This run uses the ASAP7 PDK with modified .lib files. The gates' delay, capacitance and power values were changed, so the results differ from those of the original ASAP7. The other PDK files (.lef, .gds, wire RC) are unchanged.

==> config.mk <==
export PLATFORM = asap7
export DESIGN_NAME = lc3b_mem_if
export DESIGN_NICKNAME = d
export VERILOG_FILES = /design/src/rtl/lc3b_mem_if.sv
export SDC_FILE = /design/constraint.sdc
export NUM_CORES = 1
export LEC_CHECK = 0
export BUFFER_PORTS_ARGS = -buffer_cell BUFx2_ASAP7_75t_R
export CAP_MARGIN = 20
export CORE_MARGIN = 2
export CORE_UTILIZATION = 45
export CORNER = TC
export DETAILED_ROUTE_END_ITERATION = 16
export GPL_ROUTABILITY_DRIVEN = 0
export PLACE_DENSITY = 0.81
export REMOVE_ABC_BUFFERS = 1
export SETUP_SLACK_MARGIN = 30.0
export SYNTH_ARGS = -nofsm -noshare
export SYNTH_HDL_FRONTEND = slang
export SYNTH_SLANG_ARGS = --single-unit
export TC_NLDM_LIB_FILES = /design/modified/asap7sc7p5t_AO_RVT_TT_nldm_211120.lib /design/modified/asap7sc7p5t_INVBUF_RVT_TT_nldm_220122.lib /design/modified/asap7sc7p5t_OA_RVT_TT_nldm_211120.lib /design/modified/asap7sc7p5t_SIMPLE_RVT_TT_nldm_211120.lib /design/modified/asap7sc7p5t_SEQ_RVT_TT_nldm_220123.lib
export TNS_END_PERCENT = 10
==> constraint.sdc <==
# times in ps, capacitances in fF
create_clock -name clk -period 617 [get_ports clk]
set_input_delay 30.85 -clock clk [delete_from_list [all_inputs] [get_ports clk]]
set_output_delay 30.85 -clock clk [all_outputs]
set_load 1 [all_outputs]
==> src/rtl/lc3b_mem_if.sv <==
// Memory-interface stage of the LC-3b datapath. It holds MAR and MDR, runs the request/ack
// handshake with external memory and pulses R to the microsequencer when an access completes.
// Latency: R is high no earlier than MIN_LAT cycles after the start cycle, and one cycle after mem_ack.
// Backpressure: mem_req is held until mem_ack. The stage does not stall BUS. The sequencer waits on R.
//
// Ports:
//   clk, rst              clock; synchronous active-high reset
//   BUS                   processor bus value (MAR / MDR load source)
//   LD_MAR, LD_MDR        register load strobes
//   MIO_EN, R_W           access request / MDR source select; 0 = read, 1 = write
//   DATA_SIZE             0 = byte, 1 = word
//   MAR_out, MDR_out      current MAR; MDR formatted for GateMDR
//   R                     one-cycle access-complete pulse
//   unaligned, bus_err    sticky error flags
//   mem_*                 external memory request/ack interface (word addressed, byte enables)
//
// Optional feature macro: TIMEOUT_EN. When defined, REQ gives up after TIMEOUT cycles
// without mem_ack and raises bus_err. When undefined, REQ waits indefinitely and bus_err is 0.
module lc3b_mem_if #(
    parameter int MIN_LAT = 5,
    parameter int TIMEOUT = 64
) (
    input  logic        clk,
    input  logic        rst,
    input  logic [15:0] BUS,
    input  logic        LD_MAR,
    input  logic        LD_MDR,
    input  logic        MIO_EN,
    input  logic        R_W,
    input  logic        DATA_SIZE,
    output logic [15:0] MAR_out,
    output logic [15:0] MDR_out,
    output logic        R,
    output logic        unaligned,
    output logic        bus_err,
    output logic        mem_req,
    output logic        mem_we,
    output logic [14:0] mem_addr,
    output logic [1:0]  mem_be,
    output logic [15:0] mem_wdata,
    input  logic [15:0] mem_rdata,
    input  logic        mem_ack
);

    localparam logic [1:0] ST_IDLE = 2'd0;
    localparam logic [1:0] ST_REQ  = 2'd1;
    localparam logic [1:0] ST_WAIT = 2'd2;
    localparam logic [1:0] ST_DONE = 2'd3;

    localparam logic [3:0] MIN_LAT_L = 4'(MIN_LAT);

    logic [1:0]  state;
    logic [15:0] mar;
    logic [15:0] mdr;
    logic [15:0] rd_buf;
    logic [3:0]  lat_cnt;
    logic [3:0]  lat_nxt;
    logic        lat_met;
    logic        tmo_hit;

    // lat_cnt holds the number of cycles since the start cycle. The decision to leave REQ/WAIT
    // uses the incremented count, so DONE lands exactly MIN_LAT cycles after the start cycle.
    always_comb begin
        lat_nxt = (lat_cnt >= MIN_LAT_L) ? MIN_LAT_L : lat_cnt + 4'd1;
        lat_met = (lat_nxt >= MIN_LAT_L);
    end

`ifdef TIMEOUT_EN
    localparam int TW = $clog2(TIMEOUT + 1);

    logic [TW-1:0] tmo_cnt;
    logic          bus_err_q;

    // tmo_cnt counts REQ cycles already spent without ack. The TIMEOUT-th such cycle gives up.
    assign tmo_hit = (state == ST_REQ) && !mem_ack && (tmo_cnt == TW'(TIMEOUT - 1));

    always_ff @(posedge clk) begin
        if (rst) begin
            tmo_cnt   <= '0;
            bus_err_q <= 1'b0;
        end else if (state == ST_REQ && !mem_ack) begin
            if (tmo_hit) begin
                bus_err_q <= 1'b1;
            end else begin
                tmo_cnt <= tmo_cnt + 1'b1;
            end
        end else begin
            tmo_cnt <= '0;
        end
    end

    assign bus_err = bus_err_q;
`else
    // The timeout logic is compiled out. TIMEOUT is still referenced so that both builds share one parameter list.
    localparam logic TMO_EN = 1'b0 && (TIMEOUT > 0);

    assign tmo_hit = TMO_EN;
    assign bus_err = 1'b0;
`endif

    always_ff @(posedge clk) begin
        if (rst) begin
            state     <= ST_IDLE;
            mar       <= '0;
            mdr       <= '0;
            rd_buf    <= '0;
            lat_cnt   <= '0;
            unaligned <= 1'b0;
            mem_req   <= 1'b0;
            mem_we    <= 1'b0;
            mem_addr  <= '0;
            mem_be    <= '0;
        end else begin
            if (LD_MAR) begin
                mar       <= BUS;
                unaligned <= 1'b0;
            end

            // When MIO_EN=1, MDR only accepts memory data in the completion cycle of a read.
            // mem_we still holds the direction of the access that is finishing.
            if (LD_MDR) begin
                if (!MIO_EN) begin
                    mdr <= DATA_SIZE ? BUS : {BUS[7:0], BUS[7:0]};
                end else if (state == ST_DONE && !mem_we) begin
                    mdr <= rd_buf;
                end
            end

            case (state)
                ST_IDLE: begin
                    if (MIO_EN) begin
                        mem_addr <= mar[15:1];
                        mem_be   <= DATA_SIZE ? 2'b11 : (mar[0] ? 2'b10 : 2'b01);
                        mem_we   <= R_W;
                        if (DATA_SIZE && mar[0]) begin
                            // A word access to an odd address never reaches memory.
                            unaligned <= 1'b1;
                            state     <= ST_DONE;
                        end else begin
                            mem_req <= 1'b1;
                            lat_cnt <= 4'd1;
                            state   <= ST_REQ;
                        end
                    end
                end
                ST_REQ: begin
                    lat_cnt <= lat_nxt;
                    if (mem_ack) begin
                        mem_req <= 1'b0;
                        rd_buf  <= mem_rdata;
                        state   <= lat_met ? ST_DONE : ST_WAIT;
                    end else if (tmo_hit) begin
                        mem_req <= 1'b0;
                        rd_buf  <= 16'h0000;
                        state   <= ST_DONE;
                    end
                end
                ST_WAIT: begin
                    lat_cnt <= lat_nxt;
                    if (lat_met) begin
                        state <= ST_DONE;
                    end
                end
                default: begin
                    state <= ST_IDLE;
                end
            endcase
        end
    end

    assign R         = (state == ST_DONE);
    assign MAR_out   = mar;
    assign mem_wdata = mdr;

    // GateMDR view: a byte access returns the selected byte lane, sign-extended.
    always_comb begin
        if (DATA_SIZE) begin
            MDR_out = mdr;
        end else if (mar[0]) begin
            MDR_out = {{8{mdr[15]}}, mdr[15:8]};
        end else begin
            MDR_out = {{8{mdr[7]}}, mdr[7:0]};
        end
    end

endmodule
==> asap7_excerpts/config.mk <==
# From asap7/config.mk (excerpt)
# The design's config.mk overrides what is set with ?=.
export DONT_USE_CELLS          = *x1p*_ASAP7* *xp*_ASAP7*
export DONT_USE_CELLS          += SDF* ICG*
export PLACE_DENSITY ?= 0.60
export MIN_ROUTING_LAYER       ?= M2
export MIN_CLK_ROUTING_LAYER   ?= M4
export MAX_ROUTING_LAYER       ?= M7
==> asap7_excerpts/tech.lef <==
# From asap7/lef/asap7_tech_1x_201209.lef (excerpt)
LAYER M1
  TYPE ROUTING ;
  DIRECTION VERTICAL ;
  PITCH 0.036 ;
  WIDTH 0.018 ;
END M1
LAYER M2
  TYPE ROUTING ;
  DIRECTION HORIZONTAL ;
  WIDTH 0.018 ;
  PITCH 0.045 0.036 ;
END M2
LAYER M3
  TYPE ROUTING ;
  DIRECTION VERTICAL ;
  PITCH 0.036 ;
  WIDTH 0.018 ;
END M3
LAYER M4
  TYPE ROUTING ;
  DIRECTION HORIZONTAL ;
  PITCH 0.048 ;
  WIDTH 0.024 ;
END M4
LAYER M5
  TYPE ROUTING ;
  DIRECTION VERTICAL ;
  PITCH 0.048 ;
  WIDTH 0.024 ;
END M5
LAYER M6
  TYPE ROUTING ;
  DIRECTION HORIZONTAL ;
  PITCH 0.064 ;
  WIDTH 0.032 ;
END M6
LAYER M7
  TYPE ROUTING ;
  DIRECTION VERTICAL ;
  PITCH 0.064 ;
  WIDTH 0.032 ;
  TYPE ROUTING ;
  DIRECTION VERTICAL ;
END M7
# From asap7/lef/asap7sc7p5t_28_R_1x_220121a.lef (excerpt)
SITE asap7sc7p5t
  CLASS CORE ;
  SIZE 0.054 BY 0.270 ;
END asap7sc7p5t
==> asap7_excerpts/setRC.tcl <==
# From asap7/setRC.tcl (excerpt)
# Resistance in kohm and capacitance in fF, per um of wire. Final timing uses extracted values instead.
set_layer_rc -layer M2 -resistance 4.62311E-02 -capacitance 1.84542E-01
set_layer_rc -layer M3 -resistance 3.63251E-02 -capacitance 1.53955E-01
set_layer_rc -layer M4 -resistance 2.03083E-02 -capacitance 1.89434E-01
set_layer_rc -layer M5 -resistance 1.93005E-02 -capacitance 1.71593E-01
set_layer_rc -layer M6 -resistance 1.18619E-02 -capacitance 1.76146E-01
set_layer_rc -layer M7 -resistance 1.25311E-02 -capacitance 1.47030E-01
set_wire_rc -signal -resistance 3.23151E-02 -capacitance 1.73323E-01
set_wire_rc -clock -resistance 5.13971E-02 -capacitance 1.44549E-01
==> asap7_excerpts/modified/cells.lib <==
/* Modified .lib (not the original ASAP7 values) */
/* An excerpt, not the whole library; the values are the modified ones that the flow read. It holds,
   for a selection of cell families, the type with the most instances after synthesis (run 1). Some
   cells of the worst setup path after synthesis (run 1) are included. Delay tables are given for
   some arcs of that path, cut to the rows and columns near its slews and loads. Of an arc's
   conditions, only those that set its delay on the path are kept. Further tables are examples, with
   their first few index points only. All files have the units and conditions of the first.
   Everything else is left out. */
/* /design/modified/asap7sc7p5t_AO_RVT_TT_nldm_211120.lib (modified) */
library (asap7sc7p5t_AO_RVT_TT_nldm_211120) {
  delay_model : table_lookup;
  capacitive_load_unit (1,ff);
  leakage_power_unit : "1pW";
  time_unit : "1ps";
  voltage_unit : "1V";
  nom_voltage : 0.7;
  lu_table_template (delay_template_7x7_x1) {
    variable_1 : input_net_transition;
    variable_2 : total_output_net_capacitance;
  }
  cell (AOI211x1_ASAP7_75t_R) {
    area : 0.17496;
    leakage_power () {
      value : 120.424;
    }
    pin (Y) {
      direction : output;
      function : "(!A1 * !B * !C) + (!A2 * !B * !C)";
      timing () {
        related_pin : "A1";
        timing_sense : negative_unate;
        timing_type : combinational;
        cell_rise (delay_template_7x7_x1) {
          index_1 ("5, 10");
          index_2 ("0.72, 1.44");
          values ( \
            "13.0194, 17.1318", \
            "14.2963, 18.4198" \
          );
        }
      }
    }
    pin (A1) {
      direction : input;
      capacitance : 0.689936;
    }
    pin (A2) {
      direction : input;
      capacitance : 0.760249;
    }
    pin (B) {
      direction : input;
      capacitance : 0.739764;
    }
    pin (C) {
      direction : input;
      capacitance : 0.80992;
    }
  }
}
/* /design/modified/asap7sc7p5t_INVBUF_RVT_TT_nldm_220122.lib (modified) */
library (asap7sc7p5t_INVBUF_RVT_TT_nldm_211120) {
  lu_table_template (delay_template_7x7_x1) {
    variable_1 : input_net_transition;
    variable_2 : total_output_net_capacitance;
  }
  cell (BUFx2_ASAP7_75t_R) {
    area : 0.0729;
    leakage_power () {
      value : 148.704;
    }
    pin (Y) {
      direction : output;
      function : "A";
      timing () {
        related_pin : "A";
        timing_sense : positive_unate;
        timing_type : combinational;
        cell_rise (delay_template_7x7_x1) {
          index_1 ("5, 10");
          index_2 ("1.44, 2.88, 5.76");
          values ( \
            "26.2228, 31.3569, 40.6085", \
            "28.9754, 34.0016, 43.4228" \
          );
        }
      }
    }
    pin (A) {
      direction : input;
      capacitance : 0.400709;
    }
  }
  cell (INVx1_ASAP7_75t_R) {
    area : 0.04374;
    leakage_power () {
      value : 39.9039;
    }
    pin (Y) {
      direction : output;
      function : "!A";
      timing () {
        related_pin : "A";
        timing_sense : negative_unate;
        timing_type : combinational;
        cell_rise (delay_template_7x7_x1) {
          index_1 ("5, 10, 20");
          index_2 ("0.72, 1.44");
          values ( \
            "7.18344, 10.2349", \
            "9.04733, 12.0805", \
            "12.0569, 15.8793" \
          );
        }
      }
    }
    pin (A) {
      direction : input;
      capacitance : 0.675722;
    }
  }
}
/* /design/modified/asap7sc7p5t_OA_RVT_TT_nldm_211120.lib (modified) */
library (asap7sc7p5t_OA_RVT_TT_nldm_211120) {
  lu_table_template (delay_template_7x7_x1) {
    variable_1 : input_net_transition;
    variable_2 : total_output_net_capacitance;
  }
  power_lut_template (power_template_7x7_x1) {
    variable_1 : input_transition_time;
    variable_2 : total_output_net_capacitance;
  }
  cell (OA211x2_ASAP7_75t_R) {
    area : 0.11664;
    leakage_power () {
      value : 218.655;
    }
    pin (Y) {
      direction : output;
      function : "(A1 * B * C) + (A2 * B * C)";
      internal_power () {
        related_pin : "C";
        when : "(!A1 * A2 * B)";
        rise_power (power_template_7x7_x1) {
          index_1 ("5, 10, 20");
          index_2 ("1.44, 2.88");
          values ( \
            "0.100348, 0.103644", \
            "0.099297, 0.102667", \
            "0.0985485, 0.10166" \
          );
        }
      }
    }
    pin (A1) {
      direction : input;
      capacitance : 0.37095;
    }
    pin (A2) {
      direction : input;
      capacitance : 0.39285;
    }
    pin (B) {
      direction : input;
      capacitance : 0.299297;
    }
    pin (C) {
      direction : input;
      capacitance : 0.307385;
    }
  }
  cell (OA21x2_ASAP7_75t_R) {
    area : 0.10206;
    pin (Y) {
      direction : output;
      function : "(A1 * B) + (A2 * B)";
      timing () {
        related_pin : "B";
        timing_sense : positive_unate;
        timing_type : combinational;
        when : "(A1 * !A2)";
        cell_rise (delay_template_7x7_x1) {
          index_1 ("10, 20");
          index_2 ("1.44, 2.88");
          values ( \
            "25.4674, 29.5478", \
            "28.008, 32.0818" \
          );
        }
      }
    }
    pin (A1) {
      direction : input;
      capacitance : 0.42156;
    }
    pin (A2) {
      direction : input;
      capacitance : 0.444517;
    }
    pin (B) {
      direction : input;
      capacitance : 0.435217;
    }
  }
}
/* /design/modified/asap7sc7p5t_SIMPLE_RVT_TT_nldm_211120.lib (modified) */
library (asap7sc7p5t_SIMPLE_RVT_TT_nldm_211120) {
  lu_table_template (delay_template_7x7_x1) {
    variable_1 : input_net_transition;
    variable_2 : total_output_net_capacitance;
  }
  power_lut_template (power_template_7x7_x1) {
    variable_1 : input_transition_time;
    variable_2 : total_output_net_capacitance;
  }
  cell (AND2x2_ASAP7_75t_R) {
    area : 0.08748;
    leakage_power () {
      value : 244.151;
    }
    pin (Y) {
      direction : output;
      function : "(A * B)";
      timing () {
        related_pin : "A";
        timing_sense : positive_unate;
        timing_type : combinational;
        cell_rise (delay_template_7x7_x1) {
          index_1 ("5, 10, 20");
          index_2 ("1.44, 2.88, 5.76");
          values ( \
            "19.4254, 23.0074, 29.2308", \
            "20.6363, 24.2075, 30.4549", \
            "22.944, 26.5091, 32.7406" \
          );
        }
      }
    }
    pin (A) {
      direction : input;
      capacitance : 0.517159;
    }
    pin (B) {
      direction : input;
      capacitance : 0.563165;
    }
  }
  cell (NAND2x1_ASAP7_75t_R) {
    area : 0.08748;
    leakage_power () {
      value : 108.57;
    }
    pin (Y) {
      direction : output;
      function : "(!A) + (!B)";
      timing () {
        related_pin : "B";
        timing_sense : negative_unate;
        timing_type : combinational;
        cell_rise (delay_template_7x7_x1) {
          index_1 ("20, 40");
          index_2 ("0.72, 1.44");
          values ( \
            "13.4415, 16.9477", \
            "17.9537, 22.7374" \
          );
        }
      }
      internal_power () {
        related_pin : "B";
        rise_power (power_template_7x7_x1) {
          index_1 ("5, 10");
          index_2 ("0.72, 1.44");
          values ( \
            "0.12991, 0.135077", \
            "0.124799, 0.128848" \
          );
        }
      }
    }
    pin (A) {
      direction : input;
      capacitance : 0.782245;
    }
    pin (B) {
      direction : input;
      capacitance : 0.782361;
    }
  }
  cell (NOR2x1_ASAP7_75t_R) {
    area : 0.08748;
    leakage_power () {
      value : 86.9866;
    }
    pin (Y) {
      direction : output;
      function : "(!A * !B)";
    }
    pin (A) {
      direction : input;
      capacitance : 1.1015;
    }
    pin (B) {
      direction : input;
      capacitance : 1.1189;
    }
  }
  cell (NOR2x2_ASAP7_75t_R) {
    area : 0.1458;
    pin (Y) {
      direction : output;
      function : "(!A * !B)";
      timing () {
        related_pin : "A";
        timing_sense : negative_unate;
        timing_type : combinational;
        cell_fall (delay_template_7x7_x1) {
          index_1 ("20, 40");
          index_2 ("2.88, 5.76, 11.52");
          values ( \
            "19.3827, 25.0932, 36.2454", \
            "25.8542, 33.0327, 44.594" \
          );
        }
      }
    }
    pin (A) {
      direction : input;
      capacitance : 2.12387;
    }
    pin (B) {
      direction : input;
      capacitance : 2.25591;
    }
  }
  cell (OR2x2_ASAP7_75t_R) {
    area : 0.08748;
    leakage_power () {
      value : 198.246;
    }
    pin (Y) {
      direction : output;
      function : "(A) + (B)";
      timing () {
        related_pin : "A";
        timing_sense : positive_unate;
        timing_type : combinational;
        cell_rise (delay_template_7x7_x1) {
          index_1 ("5, 10");
          index_2 ("1.44, 2.88");
          values ( \
            "19.2508, 22.761", \
            "21.0864, 24.6132" \
          );
        }
      }
    }
    pin (A) {
      direction : input;
      capacitance : 0.547254;
    }
    pin (B) {
      direction : input;
      capacitance : 0.562425;
    }
  }
  cell (TIELOx1_ASAP7_75t_R) {
    area : 0.04374;
    leakage_power () {
      value : 1.52314;
    }
    pin (L) {
      direction : output;
      function : "0";
    }
  }
  cell (XNOR2x2_ASAP7_75t_R) {
    area : 0.16038;
    leakage_power () {
      value : 300.402;
    }
    pin (Y) {
      direction : output;
      function : "(A * B) + (!A * !B)";
      timing () {
        related_pin : "A";
        timing_sense : positive_unate;
        timing_type : combinational;
        when : "B";
        cell_rise (delay_template_7x7_x1) {
          index_1 ("5, 10, 20");
          index_2 ("1.44, 2.88");
          values ( \
            "27.4832, 32.1214", \
            "28.9323, 33.5699", \
            "31.7538, 36.376" \
          );
        }
      }
    }
    pin (A) {
      direction : input;
      capacitance : 0.690585;
    }
    pin (B) {
      direction : input;
      capacitance : 0.667647;
    }
  }
}
/* /design/modified/asap7sc7p5t_SEQ_RVT_TT_nldm_220123.lib (modified) */
library (asap7sc7p5t_SEQ_RVT_TT_nldm_220123) {
  lu_table_template (delay_template_7x7) {
    variable_1 : input_net_transition;
    variable_2 : total_output_net_capacitance;
  }
  power_lut_template (passive_power_template_7x1) {
    variable_1 : input_transition_time;
  }
  cell (DFFHQNx1_ASAP7_75t_R) {
    area : 0.2916;
    leakage_power () {
      value : 369.877;
    }
    pin (QN) {
      direction : output;
      function : "IQN";
      timing () {
        related_pin : "CLK";
        timing_sense : non_unate;
        timing_type : rising_edge;
        cell_rise (delay_template_7x7) {
          index_1 ("5, 10, 20");
          index_2 ("0.72, 1.44");
          values ( \
            "43.6036, 48.1354", \
            "45.2085, 49.7454", \
            "48.2387, 52.7769" \
          );
        }
      }
    }
    pin (CLK) {
      direction : input;
      capacitance : 0.460494;
      internal_power () {
        when : "(!D * !QN)";
        fall_power (passive_power_template_7x1) {
          index_1 ("5, 10");
          values ( \
            "0.338564, 0.336539" \
          );
        }
      }
    }
    pin (D) {
      direction : input;
      capacitance : 0.542057;
    }
    ff (IQN,IQNN) {
      clocked_on : "CLK";
      next_state : "!D";
    }
  }
}
Results with the modified .lib:
* The excerpt's cells in the synthesized netlist (run 1)
** Cells by type
- DFFHQNx1 :: count 73, total area 21.287 um^2
- INVx1 :: count 71, total area 3.106 um^2
- NAND2x1 :: count 70, total area 6.124 um^2
- OA211x2 :: count 69, total area 8.048 um^2
- BUFx2 :: count 56, total area 4.082 um^2
- OA21x2 :: count 13, total area 1.327 um^2
- AOI211x1 :: count 9, total area 1.575 um^2
- NOR2x1 :: count 9, total area 0.787 um^2
- OR2x2 :: count 9, total area 0.787 um^2
- AND2x2 :: count 5, total area 0.437 um^2
- NOR2x2 :: count 2, total area 0.292 um^2
- XNOR2x2 :: count 1, total area 0.160 um^2
- TIELOx1 :: count 1, total area 0.044 um^2
- types not in the excerpt (18) :: count 81, total area 9.535 um^2
- total :: count 469, total area 57.591 um^2

* Worst setup path after synthesis (run 1), arc by arc
Ideal clock, no wire load.
** Start of the path
- Path type :: register to output
- Clock arrival at the launching flip-flop :: 0.0 ps
** Arc by arc
- DFFHQNx1 :: arc CLK -> QN, edges rise -> rise, input transition 0.0 ps, output load 0.47 fF, cell delay 40.4 ps
- BUFx3 :: arc A -> Y, edges rise -> rise, input transition 14.4 ps, output load 4.99 fF, cell delay 36.8 ps
- NOR2x2 :: arc A -> Y, edges rise -> fall, input transition 28.9 ps, output load 5.85 fF, cell delay 28.8 ps
- BUFx2 :: arc A -> Y, edges fall -> fall, input transition 33.6 ps, output load 5.12 fF, cell delay 54.2 ps
- NAND2x1 :: arc B -> Y, edges fall -> rise, input transition 33.7 ps, output load 0.44 fF, cell delay 14.8 ps
- OA21x2 :: arc B -> Y, edges rise -> rise, input transition 16.4 ps, output load 0.40 fF, cell delay 24.2 ps
- BUFx2 :: arc A -> Y, edges rise -> rise, input transition 9.5 ps, output load 1.00 fF, cell delay 27.2 ps
** At the end point
- Data arrival time :: 226.3 ps
- Data required time :: 586.2 ps
- Slack :: 359.8 ps

Results with the modified .lib:
==> results of run 1 <==
routing by layer:
metal  vias to the layer above  wire (µm)  global-route usage
M7                           -          0                   0
M6                           0          0                   0
M5                           0         89              0.0378
M4                          75        125              0.0245
M3                         264        566               0.120
M2                        2117        509               0.141
M1                        1633          -                   -
report_power, final:
group          switching [mW]  leakage, nW  total (mW)  internal, mW
combinational          0.0362         43.5      0.0649        0.0287
sequential            0.00878         26.4       0.101        0.0925
clock                  0.0462         3.33      0.0855        0.0392
total                  0.0912         73.2       0.252         0.160
layout by cell type (no fill, tap or decap):
cell type / Yosys / routed
BUFx10: 0 / 1
BUFx24: 0 / 2
AND3x4: 1 / 1
INVx2: 2 / 3
AND2x2: 5 / 5
INVx1: 71 / 71
BUFx2: 56 / 168
OR2x2: 9 / 9
OR3x2: 1 / 1
NAND3x1: 1 / 1
AOI21x1: 8 / 8
OR3x1: 3 / 3
BUFx4: 0 / 9
DFFHQNx1: 73 / 73
XNOR2x2: 1 / 1
NOR2x1: 9 / 9
NAND2x1: 70 / 70
TIELOx1: 1 / 1
OAI21x1: 1 / 1
OA21x2: 13 / 13
AO21x1: 9 / 9
AOI22x1: 1 / 1
OAI22x1: 1 / 1
AND3x1: 3 / 3
INVx3: 1 / 1
BUFx3: 13 / 2
OA211x2: 69 / 69
AOI211x1: 9 / 9
AO32x1: 1 / 1
NOR2x2: 2 / 2
AO22x1: 9 / 9
AOI221x1: 1 / 1
registers in the layout (all words and copies together) (netlist names):
| name | cells |
|---|---|
| mem_we | 1 |
| mem_be | 2 |
| unaligned | 1 |
| rd_buf | 16 |
| mem_req | 1 |
| state | 2 |
| mem_wdata | 16 |
| MAR_out | 16 |
| mem_addr | 15 |
| lat_cnt | 3 |
worst min-delay path, cell delays in order:
cell and delay (ps):
BUFx2 25, AOI22x1 35, AO22x1 32
logic make-up after synthesis:
group	after synthesis	synth area share
AOI/OAI and AO/OA	122	0.253
xor gates and xnor gates	1	0.00278
buffers and inverters	168	0.210
DFF	73	0.370
other	1	0.000759
and+or+nand+nor	104	0.164
final timing paths:
| check | to |
|---|---|
| min reg2reg | mem_wdata[9]$_SDFFE_PP0P_ |
| max | MDR_out[1] |
| max reg2reg | mem_wdata[2]$_SDFFE_PP0P_ |
| min | mem_wdata[11]$_SDFFE_PP0P_ |
cell type report:
cell class                      count  area, µm²  share of cell area
Clock buffer                       14       2.17              0.0331
Timing Repair Buffer              168       12.2               0.187
Tie cell                            1     0.0437            0.000666
Sequential cell                    73       21.3               0.324
Multi-Input combinational cell    227       24.2               0.368
Tap cell                           82       2.39              0.0364
Inverter                           74       3.30              0.0502
Clock inverter                      1     0.0583            0.000888
what timing repair did:
item	CTS	global route
endpoints found under the hold margin	43	14
hold buffers	46	14
endpoints found under the setup margin	0	0
==> results.md, run 1 <==
* DR WL/cell at 2.02 µm
* # IOs at 110
* Ranking of synthesized cells by area: DFFHQNx1, OA211x2, NAND2x1, BUFx2, BUFx6f
* Place WS at 286 ps
* Fmax at between 2 and 3 GHz
* Initial core utilization at 0.463
* Unrepaired setup endpoints after global routing: false
* Critical Path Start Type: flip-flop
* Final worst slack at between 200 and 300 ps
* I/O Buffers at 108
* CP Cell Sequence: NOR2x2 -> NAND2x1 -> OA21x2 -> BUFx2
* Skew-Pair Late Insertion Delay at just under 100 ps
* Crit path buffers/inverters at 1
* TritonCTS Buffers at 9
* Status: finished, final reports clean
* Lkg Pwr at 73.2 nW
* Clk sink count at 73
* Routed Wire Length at 1290 µm
* Clock Skew at 5.15 ps
* DRT iter0 DRCs at between 90 and 100
* Worst r2r src: state[0]$_SDFFE_PP0P_
* Cell class contributing the biggest share of worst-path delay: simple AND/OR/NAND/NOR gates
* Critical-path top delay cell: DFFHQNx1
* Top cell type's share of synthesized area at 0.370
* Die X at 15.3 µm
* Filler cells at 605
* Final cycle utilization of the critical path at 0.548
* Final hold slack at about 8 ps
* Final setup vio count at 0
* Die area at approximately 230 µm²
* CP max FO at 17
* Yosys top cell by area: DFFHQNx1
* Gr ovfl total at 0
* Placed insts at between 500 and 600
* Seq cells post-synth at 73
* Netlist cell types at 31
* Synthesis-to-finish area growth at 14.0%
* Max Cap Violations at 0
* Post-synth top cells: DFFHQNx1, INVx1, NAND2x1, OA211x2, BUFx2
* Nets at slightly below 600
* Share of cells above drive strength 1 at 0.514
* Final hold vios at 0
* R2R depth at 5
* Root Driver: BUFx4
* Die Height at about 15 µm
* Ant. Diodes at 0
* DP HPWL at 937 µm
* Seq/Total Area, Yosys at 0.370
* Top FF cell, synth: DFFHQNx1
* Worst Setup SP: MAR_out[0]$_SDFFE_PP0P_
* Min Tclk post-route at 338 ps
* Final core utilization at 0.528
* Critical Path RT at 586 ps
* Clock Path Buffers at 2
* Setup repair bufs after CTS at 0
* CP max stage delay at ~74 ps
* Setup TNS at 0 ps
* Largest net degree at the start of global routing at 57
* Slew HR at 0.423
* Slew Viols, Final at 0
* HP Start: LD_MDR
* Mean Syn Cell Area at between 0.1 and 0.15 µm²
* Post-Syn Area at ~58 µm²
* DR vias/cell at 6.39
* Worst Hold Path Cells at 3
* Vias at 4089
* Total power at 0.252 mW
* Pwr Density at 3830 nW/µm²
* Area after DPL at 59.0 µm²
* Post-synth ARST share at 0
* DR DRC count at 0
* Htree depth at 3
* Drt pass-1 iters at 4
* Most common cell in the netlist: DFFHQNx1
* Finished layout cell area at between 60 and 70 µm²
* Core area at 124 µm²
* Gate Count Post-Synth at about 470
* Worst-margin pin slew at 185 ps
* Tightest Hold Check Type: primary input to flip-flop
* Worst vdd ir at 1.71 mV
* Synthesis Warnings at 1
* Critical path depth at 4
* CP endpoint kind: output pin
* Flop2flop setup slack at 328 ps
* Post-Layout Cell Count at 640
* Row count at slightly above 40
* Gr usage total at 0.0654
* Reg clk slew, reported paths at 36 ps
* Vias in the first global route at between 3000 and 4000
* WS Path Type: flip-flop to output pin
* Post-CTS sizing at 0
* CTS tree: done
* CP arrival at slightly above 300 ps
* First-pass GRT wire length at roughly 2000 µm
* Post-route ant nets at 0
No activity file was read; power rests on OpenSTA's default activity.
==> inputs of run 2 (changes only) <==
- PLACE_DENSITY: 0.81 -> 0.84
- clock period: 617 -> 275 ps (I/O delays scaled with it)
Results with the modified .lib:
==> run 2 against run 1 <==
Total power rose by 130%. Final cell count rose by 2.2%. Utilization increased by 1.4 points. Largest power group unchanged. First-iteration DRC count up 28%. Sequential power grew 120%. Worst setup slack worse by 310 ps. Register-to-register slack got worse by 310 ps. Largest cell class unchanged. The run now ends with setup timing unresolved. Flip-flop and latch count unchanged. Critical path depth is the same.
==> results.md, run 2 (synthesis results as in run 1) <==
* Reg clk slew, reported paths at 36 ps
* CP arrival at 287 ps
* Core area at 124 µm²
* I/O Buffers at 108
* Max Cap Violations at 0
* Fmax at between 3 and 4 GHz
* DP HPWL at 952 µm
* Gr ovfl total at 0
* Synthesis-to-finish area growth at 17.1%
* Die X at 15.3 µm
* WL M4 at ~130 µm
* Htree depth at 3
* First-pass GRT wire length at around 2000 µm
* Critical path depth at 4
* DRT iter0 DRCs at 120
* Final worst slack at -26.1 ps
* Share of cells above drive strength 1 at 0.528
* Final hold slack at 4.34 ps
* CP endpoint kind: output pin
* Root Driver: BUFx4
* CP max FO at 7
* Slew Viols, Final at 0
* Worst vdd ir at 3.77 mV
* DR vias/cell at 6.35
* Die Height at 15.3 µm
* M3 Routed Length at 579 µm
* Clock Skew at 4.95 ps
* Row count at 41
* Critical-path top delay cell: DFFHQNx2
* DR DRC count at 0
* Largest net degree at the start of global routing at 57
* Final cycle utilization of the critical path at 1.09
* Die area at 234 µm²
* Cell class contributing the biggest share of worst-path delay: compound AO/OA/AOI/OAI gates
* Vias at 4153
* Pwr Density at 8490 nW/µm²
* Gr usage total at 0.0664
* CP Cell Sequence: NAND2x1 -> OA211x2 -> AO21x1 -> BUFx3
* Clk sink count at 73
* Ant. Diodes at 0
* Filler cells at 641
* # IOs at 110
* Commonest non-fill, non-tap cell in the layout: BUFx2
* WS Path Type: flip-flop to output pin
* Post-route ant nets at 0
* CTS tree: done
* Worst-margin pin slew at 198 ps
* CP max stage delay at 75 ps
* Most frequent cells in the layout: BUFx2, DFFHQNx1, INVx1
* Crit path buffers/inverters at 1
* Tightest Hold Check Type: primary input to flip-flop
* Slew HR at 0.382
* Setup TNS at -378 ps
* Final hold vios at 0
* DR WL/cell at 1.98 µm
* Lkg Pwr at 76.0 nW
* Critical Path Start Type: flip-flop
* Routed Wire Length at 1290 µm
* Min Tclk post-route at 301 ps
* Unrepaired setup endpoints after global routing: true
* Wl on M2 at 493 µm
* Vias in the first global route at about 4000
* Worst Hold Path Cells at 4
* Critical Path RT at 261 ps
* Initial core utilization at 0.463
* R2R depth at 4
* Skew-Pair Late Insertion Delay at 97 ps
* TritonCTS Buffers at 9
* Final setup vio count at 17
* Status: finished, violations left
* Drt pass-1 iters at 4
* Failing checks: setup timing
* Clock Path Buffers at 2
* Nets at ~600
run 2: area by class of cell:
| type | instances | area, µm² | area share |
|---|---|---|---|
| Inverter | 74 | 3.30 | 0.0489 |
| Clock buffer | 13 | 2.08 | 0.0309 |
| Tap cell | 82 | 2.39 | 0.0355 |
| Tie cell | 1 | 0.0437 | 0.000649 |
| Multi-Input combinational cell | 228 | 24.3 | 0.360 |
| Sequential cell | 73 | 21.3 | 0.316 |
| Clock inverter | 3 | 0.204 | 0.00303 |
| Timing Repair Buffer | 180 | 13.8 | 0.205 |
run 2: worst paths after layout:
kind | to | startpoint | slack (ps)
max | MDR_out[8] | MAR_out[0]$_SDFFE_PP0P_ | -26
max reg2reg | mem_wdata[3]$_SDFFE_PP0P_ | state[0]$_SDFFE_PP0P_ | 22
min reg2reg | mem_wdata[5]$_SDFFE_PP0P_ | mem_wdata[5]$_SDFFE_PP0P_ | 53
min | mem_wdata[5]$_SDFFE_PP0P_ | rst | 4
run 2: per-layer routing:
metal | GRT usage | share of wire
M2 | 0.138 | 0.38
M3 | 0.126 | 0.45
M4 | 0.0282 | 0.097
M5 | 0.0341 | 0.073
M6 | 0 | 0
M7 | 0 | 0
run 2: worst reg2reg max path, stage by stage, from the launching register on:
cell and delay [ps]:
DFFHQNx1 87, NOR2x2 36, AO22x1 48, OA211x2 52, AOI211x1 15
run 2: stage by stage:
step / total power [mW] / utilization / cells / instance area, µm² / setup WS, ps
2_1_floorplan: 0.321 / - / 375 / 48.8 / 38.7
3_3_place_gp: 0.369 / 0.482 / 571 / 59.9 / 25.8
3_5_place_dp: 0.373 / 0.482 / 571 / 59.9 / 20.0
4_1_cts: 0.575 / 0.539 / 649 / 67.1 / -30.4
5_1_grt: 0.598 / 0.542 / 654 / 67.4 / -40.3
6_report: 0.572 / 0.542 / 654 / 67.4 / -26.1
run 2: timing repair:
item	in CTS	in global routing
hold buffers	60	5
setup endpoints to repair	44	47
setup buffers	1	0
pin swaps	3	0
cloned	1	0
resized for setup	12	0
hold endpoints to repair	53	5
run 2: power breakdown:
part	internal, mW	total (mW)	switching, mW
Sequential	0.208	0.227	0.0190
Clock	0.0875	0.196	0.108
Combinational	0.0673	0.150	0.0828
==> inputs of run 3 (changes only) <==
- PLACE_DENSITY: 0.84 -> 0.73
Results with the modified .lib:
==> run 3 against run 2 <==
The flow still finishes with violations (setup timing). Critical path depth is the same. First-iteration DRC count down 10%. Flip-flop and latch count is the same. Clock power up 18%. Combinational power about the same. Wire length grew 2.9%. Utilization increased by 0.80 points. Worst setup slack lost 12 ps. Clock skew up 1.0 ps. Global-route usage is 0.23 points higher. Die area unchanged. Total power rose by 6.6%. Critical path type unchanged. Critical endpoint is now MDR_out[12]. Largest cell class unchanged.
==> results.md, run 3 (synthesis results as in run 1) <==
* Vias in the first global route at between 3000 and 4000
* Critical Path RT at 261 ps
* Clock Skew at roughly 6.0 ps
* Die X at 15.3 µm
* Worst vdd ir at 3.18 mV
* Slew Viols, Final at 0
* CTS tree: done
* Die area at 234 µm²
* Final hold vios at 0
* Min Tclk post-route at 314 ps
* Routed Wire Length at 1330 µm
* Clock Path Buffers at 2
* Root Driver: BUFx4
* WS Path Type: flip-flop to output pin
* I/O Buffers at between 100 and 150
* Clk sink count at 73
* Die Height at approximately 15 µm
* Worst r2r src: state[1]$_SDFFE_PP0P_
* Vias at 4139
* Htree depth at 3
* Post-Layout Cell Count at 658
* Post-route ant nets at 0
* Max Cap Violations at 0
* Final worst slack at -38.6 ps
* Final cycle utilization of the critical path at 1.14
* CP max FO at 7
* Gr ovfl total at 0
* Worst Setup SP: MAR_out[0]$_SDFFE_PP0P_
* TritonCTS Buffers at 9
* First-pass GRT wire length at 2020 µm
* Flop2flop setup slack at about 9.0 ps
* Unrepaired setup endpoints after global routing: true
* Row count at 41
* Worst-margin pin slew at 187 ps
* Most frequent cells in the layout: BUFx2, DFFHQNx1, INVx1
* DP HPWL at 933 µm
* Initial core utilization at 0.463
* Seq. cell area at 21.3 µm²
* DR WL/cell at 2.02 µm
* Worst setup endpoint: MDR_out[12]
* DRT iter0 DRCs at around 110
* Ant. Diodes at 0
* # IOs at 110
* Core area at 124 µm²
* CP endpoint kind: output pin
* Gr usage total at 0.0687
* Area after DPL at 59.8 µm²
* Critical Path Start Type: flip-flop
* Skew-Pair Late Insertion Delay at 97 ps
* Tightest Hold Check Type: primary input to flip-flop
* Filler cells at 658
* Commonest non-fill, non-tap cell in the layout: BUFx2
* CP arrival at roughly 300 ps
* Reg clk slew, reported paths at 36 ps
* Share of cells above drive strength 1 at 0.530
* R2R depth at 4
* Pwr Density at 8920 nW/µm²
* Setup repair bufs after CTS at 0
* Lkg Pwr at between 70 and 80 nW
* Fmax at 3.19 GHz
* M3 Routed Length at 632 µm
* Wl on M2 at 506 µm
* Finished layout cell area at roughly 68 µm²
* Synthesis-to-finish area growth at 18.8%
* WL M4 at about 110 µm
* Drt pass-1 iters at 4
* Final setup vio count at 17
* Area of the multi-input gates at 24.4 µm²
* Slew HR at 0.415
* DR DRC count at 0
* Largest net degree at the start of global routing at 57
* Placed insts at 570
* Status: finished, violations left
* DR vias/cell at 6.29
* RR Endpoint: rd_buf[6]$_SDFFE_PP0P_
* Nets at between 600 and 700
* Failing checks: setup timing
* Worst Hold Path Cells at 5
-- run 3: worst min-delay path by stage --
stage	startpoint	endpoint
5_1_grt	BUS[2]	MAR_out[2]$_SDFFE_PP0P_
3_5_place_dp	mem_wdata[6]$_SDFFE_PP0P_	mem_wdata[6]$_SDFFE_PP0P_
6_report	BUS[7]	MAR_out[7]$_SDFFE_PP0P_
2_1_floorplan	rst	mem_wdata[0]$_SDFFE_PP0P_
3_3_place_gp	mem_wdata[6]$_SDFFE_PP0P_	mem_wdata[6]$_SDFFE_PP0P_
4_1_cts	rst	mem_wdata[0]$_SDFFE_PP0P_
-- run 3: layer usage --
| layer | track usage | part of all wire |
|---|---|---|
| M7 | 0 | 0 |
| M3 | 0.137 | 0.47 |
| M2 | 0.139 | 0.38 |
| M6 | 0 | 0 |
| M5 | 0.0338 | 0.062 |
| M4 | 0.0260 | 0.082 |
-- run 3: repair_timing --
item                                   4_1_cts  5_1_grt
hold buffers                                64        7
pin swaps                                    2        1
gates cloned                                 2        0
endpoints found under the hold margin       52       10
gates resized for setup                     13        0
setup endpoints to repair                   44       54
-- run 3: critical path, cell delays in order, from the launching register on --
cell and delay (ps):
DFFHQNx2 80, NAND2x1 13, OA211x2 54, AO21x1 27, BUFx3 28
-- run 3: power breakdown --
part	total [mW]	switching, mW	internal, mW
clock	0.232	0.109	0.123
combinational	0.151	0.0829	0.0679
sequential	0.227	0.0195	0.207
total	0.610	0.211	0.399
-- run 3: final cells by class --
class / count / share of cell area
Timing Repair Buffer: 184 / 0.205
Tie cell: 1 / 0.000639
Inverter: 74 / 0.0482
Multi-Input combinational cell: 229 / 0.357
Sequential cell: 73 / 0.311
Clock inverter: 1 / 0.00128
Clock buffer: 14 / 0.0420
Tap cell: 82 / 0.0350
-- run 3: per-stage QoR --
stage	setup TNS [ps]	worst slack (ps)	util	hold slack, ps	power [mW]
final	-547	-38.6	0.550	6.06	0.610
after global routing	-827	-55.8	0.550	0.0621	0.637
after CTS	-608	-42.3	0.546	0.719	0.613
after detailed placement	0	18.5	0.481	54.4	0.373
after global placement	0	26.0	0.481	54.3	0.370
after floorplan	0	38.7	-	9.91	0.321
